## src/rtl/nrisc_pkg.sv

```systemverilog
// Shared nRisc definitions: default datapath widths, the NOP opcode and the
// decode->execute stage-state enum with its occupancy mapping.
package nrisc_pkg;

  localparam int unsigned NRISC_OP_W   = 3;
  localparam int unsigned NRISC_REG_W  = 3;
  localparam int unsigned NRISC_DATA_W = 8;

  localparam logic [NRISC_OP_W-1:0] NRISC_NOP_OP = '0;

  typedef enum logic [1:0] {
    EMPTY = 2'd0,
    ONE   = 2'd1,
    FULL  = 2'd2
  } stage_state_e;

  // Number of held entries for a given stage state.
  function automatic logic [1:0] state_occupancy(input stage_state_e s);
    logic [1:0] occ;
    case (s)
      ONE:     occ = 2'd1;
      FULL:    occ = 2'd2;
      default: occ = 2'd0;
    endcase
    return occ;
  endfunction

endpackage

```

## src/rtl/sign_zero_ext.sv

```systemverilog
// Combinational sign/zero extender.
// Ports: din (IN_W raw value), is_signed (1 = replicate MSB, 0 = zero pad),
//        dout_c (OUT_W extended value). Requires OUT_W >= IN_W.
module sign_zero_ext #(
  parameter int unsigned IN_W  = 8,
  parameter int unsigned OUT_W = 8
) (
  input  logic [IN_W-1:0]  din,
  input  logic             is_signed,
  output logic [OUT_W-1:0] dout_c
);

  localparam int unsigned PAD_W = OUT_W - IN_W;

  logic fill;
  assign fill = is_signed & din[IN_W-1];

  generate
    if (PAD_W == 0) begin : g_same
      assign dout_c = din;
    end else begin : g_pad
      assign dout_c = {{PAD_W{fill}}, din};
    end
  endgenerate

endmodule

```

## src/rtl/id_ex_skid_stage.sv

```systemverilog
// Decode->execute pipeline stage with a two-entry skid buffer.
// Extends register fields and immediate at capture, stores them in a main
// (output) register plus one skid register, and flushes on branch redirect.
// State updates on the falling clock edge; reset is asynchronous active-high.
// Ports: clock, reset; decode side in_valid/in_ready, operation, reg_a,
//        reg_b, immediate, imm_signed; flush; execute side ex_valid/ex_ready,
//        ex_op, ex_a, ex_b, ex_im; occupancy (0..2 entries held).
module id_ex_skid_stage
  import nrisc_pkg::*;
#(
  parameter int unsigned     OP_W   = NRISC_OP_W,
  parameter int unsigned     RA_W   = 3,
  parameter int unsigned     RB_W   = 2,
  parameter int unsigned     REG_W  = NRISC_REG_W,
  parameter int unsigned     IMM_W  = 8,
  parameter int unsigned     DATA_W = NRISC_DATA_W,
  parameter logic [OP_W-1:0] NOP_OP = OP_W'(NRISC_NOP_OP)
) (
  input  logic              clock,
  input  logic              reset,
  input  logic              in_valid,
  output logic              in_ready,
  input  logic [OP_W-1:0]   operation,
  input  logic [RA_W-1:0]   reg_a,
  input  logic [RB_W-1:0]   reg_b,
  input  logic [IMM_W-1:0]  immediate,
  input  logic              imm_signed,
  input  logic              flush,
  output logic              ex_valid,
  input  logic              ex_ready,
  output logic [OP_W-1:0]   ex_op,
  output logic [REG_W-1:0]  ex_a,
  output logic [REG_W-1:0]  ex_b,
  output logic [DATA_W-1:0] ex_im,
  output logic [1:0]        occupancy
);

  typedef struct packed {
    logic [OP_W-1:0]   op;
    logic [REG_W-1:0]  a;
    logic [REG_W-1:0]  b;
    logic [DATA_W-1:0] im;
  } payload_t;

  // Contents of an unoccupied register: NOP with zeroed operands.
  localparam payload_t IDLE_WORD = '{op: NOP_OP, a: '0, b: '0, im: '0};

  stage_state_e state_q, state_d;
  payload_t     main_q, main_d;
  payload_t     skid_q, skid_d;
  payload_t     in_word;
  logic [DATA_W-1:0] imm_ext;
  logic         accept;
  logic         consume;

  // Immediate extension happens at capture so stored values are final.
  sign_zero_ext #(
    .IN_W  (IMM_W),
    .OUT_W (DATA_W)
  ) u_imm_ext (
    .din       (immediate),
    .is_signed (imm_signed),
    .dout_c    (imm_ext)
  );

  always_comb begin
    in_word    = IDLE_WORD;
    in_word.op = operation;
    in_word.a  = REG_W'(reg_a);
    in_word.b  = REG_W'(reg_b);
    in_word.im = imm_ext;
  end

  // in_ready/ex_valid are flops, so handshakes depend only on registered state.
  assign accept  = in_valid & in_ready;
  assign consume = ex_valid & ex_ready;

  // Next-state and payload steering; flush overrides every other event.
  always_comb begin
    state_d = state_q;
    main_d  = main_q;
    skid_d  = skid_q;
    case (state_q)
      EMPTY: begin
        if (accept) begin
          state_d = ONE;
          main_d  = in_word;
        end
      end
      ONE: begin
        if (accept && consume) begin
          main_d = in_word;
        end else if (accept) begin
          state_d = FULL;
          skid_d  = in_word;
        end else if (consume) begin
          state_d = EMPTY;
          main_d  = IDLE_WORD;
        end
      end
      FULL: begin
        if (consume) begin
          state_d = ONE;
          main_d  = skid_q;
          skid_d  = IDLE_WORD;
        end
      end
      default: begin
        state_d = EMPTY;
        main_d  = IDLE_WORD;
        skid_d  = IDLE_WORD;
      end
    endcase
    if (flush) begin
      state_d = EMPTY;
      main_d  = IDLE_WORD;
      skid_d  = IDLE_WORD;
    end
  end

  // State, payload and status flops; status is decoded from the next state.
  always_ff @(negedge clock or posedge reset) begin
    if (reset) begin
      state_q   <= EMPTY;
      main_q    <= IDLE_WORD;
      skid_q    <= IDLE_WORD;
      in_ready  <= 1'b1;
      ex_valid  <= 1'b0;
      occupancy <= 2'd0;
    end else begin
      state_q   <= state_d;
      main_q    <= main_d;
      skid_q    <= skid_d;
      in_ready  <= (state_d != FULL);
      ex_valid  <= (state_d != EMPTY);
      occupancy <= state_occupancy(state_d);
    end
  end

  assign ex_op = main_q.op;
  assign ex_a  = main_q.a;
  assign ex_b  = main_q.b;
  assign ex_im = main_q.im;

endmodule

```

## config.mk

```make
export PLATFORM = asap7
export DESIGN_NAME = id_ex_skid_stage
export DESIGN_NICKNAME = d
export VERILOG_FILES = /design/src/rtl/nrisc_pkg.sv /design/src/rtl/sign_zero_ext.sv /design/src/rtl/id_ex_skid_stage.sv
export SDC_FILE = /design/constraint.sdc
export NUM_CORES = 1
export LEC_CHECK = 0
export BUFFER_PORTS_ARGS = -buffer_cell BUFx2_ASAP7_75t_R
export CAP_MARGIN = 30
export CORE_ASPECT_RATIO = 1.4
export CORE_MARGIN = 1
export CORE_UTILIZATION = 60
export CORNER = BC
export DETAILED_ROUTE_END_ITERATION = 8
export HOLD_SLACK_MARGIN = 8.0
export PLACE_DENSITY = 0.86
export SLEW_MARGIN = 20
export SYNTH_ARGS = -nofsm -noshare
export SYNTH_HDL_FRONTEND = slang
export SYNTH_SLANG_ARGS = --single-unit
export TNS_END_PERCENT = 20
```

## constraint.sdc

```tcl
# times in ps, capacitances in fF
create_clock -name clock -period 360 [get_ports clock]
set_input_delay 90 -clock clock [delete_from_list [all_inputs] [get_ports clock]]
set_output_delay 90 -clock clock [all_outputs]
set_load 1 [all_outputs]
```

Word level (Yosys, flattened, before mapping)
Cells that the tools add are included.
{ "totals": {"regBits": 40, "inputBits": 22, "output_inout_bits": 21} }
{ "classes": {"n_eq_ne": 12, "n_mux": 18, "bitwise_logic": 2, "n_reduce_logical": 5} }
{ "ops": {"columns": ["operator", "count"], "rows": [
  ["17-bit 2-to-1 mux", 8],
  ["17-bit case mux with 3 select lines", 2],
  ["2-bit 2-to-1 mux", 6],
  ["3-bit inequality test, second input constant", 4],
  ["4-bit inequality test, second input constant", 2],
  ["4-bit AND reduction", 2],
  ["2-bit case mux with 3 select lines", 1],
  ["2-bit by 1-bit equality test with 1-bit output, second input constant", 2],
  ["2-bit equality test, second input constant", 2],
  ["2-bit inequality test, second input constant", 2],
  ["2-bit case mux with 2 select lines", 1],
  ["1-bit AND", 2],
  ["2-bit zero test", 1],
  ["2-bit nonzero test", 1],
  ["1-bit logical AND", 1]
]} }

Longest topological paths before layout
Gate-level depths: netlist of run 1.
{ "depth": {"word_depth": 8, "ltp_mapped": 6, "ltp_nobuf": 4} }

Cells and area by module
Synthesis of run 1 repeated with hierarchy kept, for this count alone.
{ "hier_totals": {"cells_unflattened": 204, "hier_area_um2": 29.029} }
{ "by_module_without_submodules": {"columns": ["module", "n_inst", "cells_each", "area_per_inst_um2", "seq_area_each_um2"], "rows": [
  ["id_ex_skid_stage", 1, 196, 28.446, 13.647],
  ["sign_zero_ext", 1, 8, 0.583, 0.000]
]} }

==> metrics, run 1 <==
status complete, but fails checks; failing checks negative setup slack; aggregate global routing overflow 0; Hold Fails Final Rpt 0; Fill cells 210; Root Buffer BUFx2; setup slack, reg-to-reg 143 ps; area leader, netlist DFFASRHQNx1; Final Setup Violations 20; worst skew pair latency 49 ps; Worst-path clk slew 11 ps; Iter 0 DRT Violations 70; Seq pwr share 0.306; CP max stage cell DFFASRHQNx1; pwr dens 11,800 nW/um^2; WL/cell 1.55 um; Initial Util 0.629; P_sw 187 uW; Yosys cell types 25; vias per cell 6.49; worst hold-check path type flip-flop to flip-flop; CP Cell Sequence INVx2, BUFx3; synthesized instance count 196; Sink Count 36; main area contributors after synthesis DFFASRHQNx1, AO221x1, INVx1, AND4x1, AO22x2; final core utilization 0.842; Clock Tree Buf Depth 2; internal cell power 263 uW; CTS H-tree depth 2; total CTS buffers 5; fin. max-slew vios 0; Detail Route Antenna Nets 0; Final WS setup -31.2 ps; worst-path maximum fanout 3; via count 2,454; Reg2Reg Launch Point occupancy[1]$_DFF_NP0_; final setup skew 5.17 ps; row count 29; commonest cells after routing, fill and taps aside INVx1, DFFASRHQNx1, TIEHIx1, BUFx3, BUFx2; CP Capture Type output pin; drt total wl 585 um; Core Region 45.2 um^2; Avg Inst Size Synth 0.145 um^2; combinational group share of total power 0.389; hpwl dp 414 um; WP data required 270 ps; Startpoint Class flip-flop; DRC Markers 0; FF+latch count, synth 36; maximum vdd drop 5620 uV; synthesized area 28.4 um^2; Ys Warns 1; global-route wire length before repair 994 um; wl on M2 166 um; most common cell after layout, fill and taps aside INVx1; Critical Path Source ex_valid$_DFF_NP0_; total global-route track usage 0.0984; M4 WL 86 um; vias in the first global route 2,447; largest net degree at the start of global routing 25; CP Data Arrival Time 301 ps; RSZ-0062 raised after global routing true; Setup crit end ex_valid; total of max-cap violations 0; Routed M3 length 299 um; area of the die 79.3 um^2; Worst R2R Path Depth 7; CP delay by family, top flip-flops; Worst path depth 2; Final GP Congestion 0.510; Worst Path Buf+Inv 2; sw frac 0.415; Layout area overhead 34.0%; fin cells 378; hold buffer count at cts 0; RR Endpoint ex_a[1]$_DFFE_NP0P_; nets 342; CP Class flip-flop to output pin; drt pass-1 iters 4; Die Wd 7.82 um; port bufs 40; slew margin rel. 0.829; layout cell share with drive strength beyond 1 0.331; slowest stage delay, CP 49 ps; Clk pwr share 0.305; sequential fraction of the synthesis area 0.480; CTS tree done; Boundary Pins 43; DP Cell Count 332; Leak Pwr 17.7 nW; Synth top area share 0.480; diodes inserted 0; worst slew pin tran 54.6 ps; die height 10.1 um
-- layer usage --
layer,track usage,share of wire,up-vias
M1,-,-,906
M2,0.177,0.28,1272
M3,0.213,0.51,236
M4,0.0421,0.15,40
M5,0.0476,0.056,0
M6,0,0,0
M7,0,0,-
-- state kept, by name, indices dropped and copies added, names as in the netlist --
name / flops
ex_a: 3
ex_b: 2
ex_im: 8
ex_op: 3
ex_valid: 1
in_ready: 1
occupancy: 2
skid_q: 16
-- logic make-up after synthesis --
group,count (synthesis),share of synthesized area
compound gates,61,0.271
flops,36,0.480
simple gates,40,0.132
xor+xnor,1,0.00615
other cells,2,0.00308
buf+inv,56,0.108
-- worst min path at each step --
| stage | to | start | slack (ps) | cells after the start |
|---|---|---|---|---|
| 6_report | ex_a[1]$_DFFE_NP0P_ | ex_a[1]$_DFFE_NP0P_ | 47 | 2 |
| 5_1_grt | skid_q[16]$_DFFE_NP0P_ | skid_q[16]$_DFFE_NP0P_ | 49 | 2 |
| 4_1_cts | ex_a[1]$_DFFE_NP0P_ | ex_a[1]$_DFFE_NP0P_ | 47 | 2 |
| 3_5_place_dp | ex_a[1]$_DFFE_NP0P_ | ex_a[1]$_DFFE_NP0P_ | 47 | 2 |
| 3_3_place_gp | ex_a[1]$_DFFE_NP0P_ | ex_a[1]$_DFFE_NP0P_ | 46 | 2 |
| 2_1_floorplan | skid_q[13]$_DFFE_NP0P_ | skid_q[13]$_DFFE_NP0P_ | 46 | 2 |
-- tightest hold or removal path, delay by kind of cell, from the launching register on --
| kind | cells | cell delay, ps |
|---|---|---|
| flip-flops | 1 | 37 |
| AO/OA/AOI/OAI | 1 | 14 |
| buffers and inverters | 1 | 7 |
-- cell usage after synthesis, drive strengths merged --
cell type  number
OA211           3
NAND2           2
AND2            4
BUF            14
AO22           16
AO21           18
OA21            4
DFFASRHQN      36
TIEHI           1
AND3           17
AO221          16
AND4           16
TIELO           1
OAI21           1
INV            42
XOR2            1
AOI221          1
AND5            1
AOI211          1
AO32            1
-- cell type report --
class / instances / area [um^2] / area share
inverter: 41 / 1.95 / 0.0513
clock inverter: 38 / 1.69 / 0.0444
tap: 58 / 1.69 / 0.0444
multi-input combinational: 102 / 11.8 / 0.310
tie: 37 / 1.62 / 0.0425
clock buffer: 5 / 0.365 / 0.00956
sequential: 36 / 13.6 / 0.358
timing repair buffer: 61 / 5.34 / 0.140
-- power by group through the flow --
stage	clock [mW]	sequential [mW]	combinational, mW
final	0.137	0.137	0.175
after global routing	0.151	0.139	0.182
after CTS	0.137	0.138	0.172
after detailed placement	0.0307	0.139	0.163
after global placement	0.0307	0.139	0.161
after floorplan	0.0307	0.140	0.118
-- metrics by stage --
step	hold slack [ps]	setup TNS, ps	total power, mW	setup WS, ps	cell area, um^2
2_1_floorplan	46.4	-435	0.289	-20.8	30.3
3_3_place_gp	46.2	-906	0.330	-33.4	35.4
3_5_place_dp	46.6	-927	0.333	-34.0	35.4
4_1_cts	47.2	-447	0.447	-30.7	37.9
5_1_grt	49.0	-564	0.471	-35.6	38.1
6_report	47.0	-441	0.449	-31.2	38.1
-- repair_timing --
| action | in CTS | in global routing |
|---|---|---|
| gates resized for setup | 21 | 0 |
| setup buffers | 2 | 2 |
| pin swaps | 0 | 0 |
| endpoints found under the setup margin | 20 | 20 |
No activity file was read; power rests on OpenSTA's default activity.
==> run 2: changes to the inputs <==
==> constraint.sdc (replaced) <==
# times in ps, capacitances in fF
create_clock -name clock -period 454 [get_ports clock]
set_input_delay 113.5 -clock clock [delete_from_list [all_inputs] [get_ports clock]]
set_output_delay 113.5 -clock clock [all_outputs]
set_load 1 [all_outputs]
==> run 2 against run 1 <==
Compared with the run above: non-clock buffer count up 2; largest power group unchanged; critical endpoint unchanged; the flow still finishes with violations (negative setup slack); critical path type unchanged; global-route usage about the same; count of clock-buffer cells in the layout up 1.
==> metrics, run 2 (synthesis results as in run 1) <==
status complete, but fails checks; failing checks negative setup slack; final instance area 38.4 um^2; Worst R2R Path Depth 7; worst slew pin tran 55.8 ps; die height 10.1 um; Die Wd 7.82 um; final setup skew 5.37 ps; total of max-cap violations 0; Layout area overhead 35.0%; worst slack, placed -6.57 ps; Detail Route Antenna Nets 0; Hold Fails Final Rpt 0; number of flip-flops in the largest register 16; fin. max-slew vios 0; Reg2Reg Launch Point occupancy[1]$_DFF_NP0_; DP Cell Count 332; Startpoint Class flip-flop; worst-path maximum fanout 3; hold path cells 2; Core Region 45.2 um^2; Iter 0 DRT Violations 69; pwr dens 9830 nW/um^2; Final WS setup -8.83 ps; vias per cell 6.25; Final GP Congestion 0.512; diodes inserted 0; largest register by flop count skid_q; Worst Path Buf+Inv 2; CP delay by family, top flip-flops; WP data required 341 ps; CP Cell Sequence INVx2, BUFx3; Final Setup Violations 5; worst hold-check path type flip-flop to flip-flop; total CTS buffers 5; vias in the first global route 2,348; nets 344; Hold Path End ex_a[1]$_DFFE_NP0P_; Boundary Pins 43; Design Power 378 uW; maximum vdd drop 6300 uV; total global-route track usage 0.0980; slew margin rel. 0.826; drt pass-1 iters 4; CP Class flip-flop to output pin; Root Buffer BUFx2; DRC Markers 0; area of the die 79.3 um^2; Sink Count 36; CTS tree done; RSZ-0062 raised after global routing true; slowest stage delay, CP 50 ps; Hold WS 46.9 ps; min-delay src ex_a[1]$_DFFE_NP0P_; CP max stage cell DFFASRHQNx1; row count 29; via count 2,380; aggregate global routing overflow 0; hpwl dp 409 um; commonest cells after routing, fill and taps aside INVx1, DFFASRHQNx1, TIEHIx1, BUFx3, BUFx2; layout cell share with drive strength beyond 1 0.334; dpl cell area 35.3 um^2; CP Capture Type output pin; hold buffer count at cts 0; WL/cell 1.60 um; RR Endpoint ex_im[7]$_DFFE_NP0P_; global-route wire length before repair 984 um; port bufs 40; Clock Tree Buf Depth 2; fin cells 381; setup slack, reg-to-reg 234 ps; drt total wl 609 um; most common cell after layout, fill and taps aside INVx1; largest net degree at the start of global routing 25; Worst-path clk slew 12 ps; worst skew pair latency 50 ps; Leak Pwr 18.2 nW; Initial Util 0.629; CTS H-tree depth 2; CP Data Arrival Time 349 ps
## run 2: changes by cell type in the layout (fill, tap and decap cells not counted), sizes merged
cell	previous run	this run
BUF	66	69
## run 2: report_power, final
part           total (mW)  leakage (nW)  internal, mW  switching (mW)
Combinational       0.140          13.4        0.0716          0.0679
Sequential          0.109          3.75         0.103         0.00613
Clock               0.129          1.13        0.0507          0.0785
## run 2: cell type report
cell class / count / area [um^2]
Multi-Input combinational cell: 102 / 11.6
Clock buffer: 6 / 0.598
Tie cell: 37 / 1.62
Clock inverter: 38 / 1.72
Inverter: 41 / 1.87
Fill cell: 204 / 6.84
Tap cell: 58 / 1.69
Sequential cell: 36 / 13.6
Timing Repair Buffer: 63 / 5.63
## run 2: per-stage QoR
stage	TNS [ps]	util
after floorplan	0	-
after global placement	-77.8	0.780
after detailed placement	-87.1	0.780
after CTS	-18.3	0.840
after global routing	-91.3	0.849
final	-20.0	0.849
## run 2: how the worst max path moves through the flow
stage,from,endpoint,slack (ps),cells past startpoint
finish,ex_valid$_DFF_NP0_,ex_valid,-9,2
floorplan,flush,ex_a[1]$_DFFE_NP0P_,0.3,5
global placement,flush,ex_b[0]$_DFFE_NP0P_,-6,6
detailed placement,flush,ex_im[7]$_DFFE_NP0P_,-7,6
global route,ex_valid$_DFF_NP0_,ex_valid,-12,2
CTS,ex_valid$_DFF_NP0_,ex_valid,-7,2
## run 2: timing repair
item,4_1_cts,5_1_grt
gates cloned,0,0
setup endpoints to repair,6,20
gates resized for setup,7,14
pin swaps,0,0
setup buffers,4,2
## run 2: tightest hold or removal path: cells and delay by family, from the launching register on
| kind | cells | cell delay, ps |
|---|---|---|
| flops | 1 | 38 |
| compound gates | 1 | 14 |
| buf+inv | 1 | 7 |
## run 2: layer usage
metal	wire, um	GRT usage	vias up
M1	-	-	912
M2	183	0.191	1227
M3	313	0.199	204
M4	80	0.0443	37
M5	32	0.0476	0
M6	0	0	0
M7	0	0	-
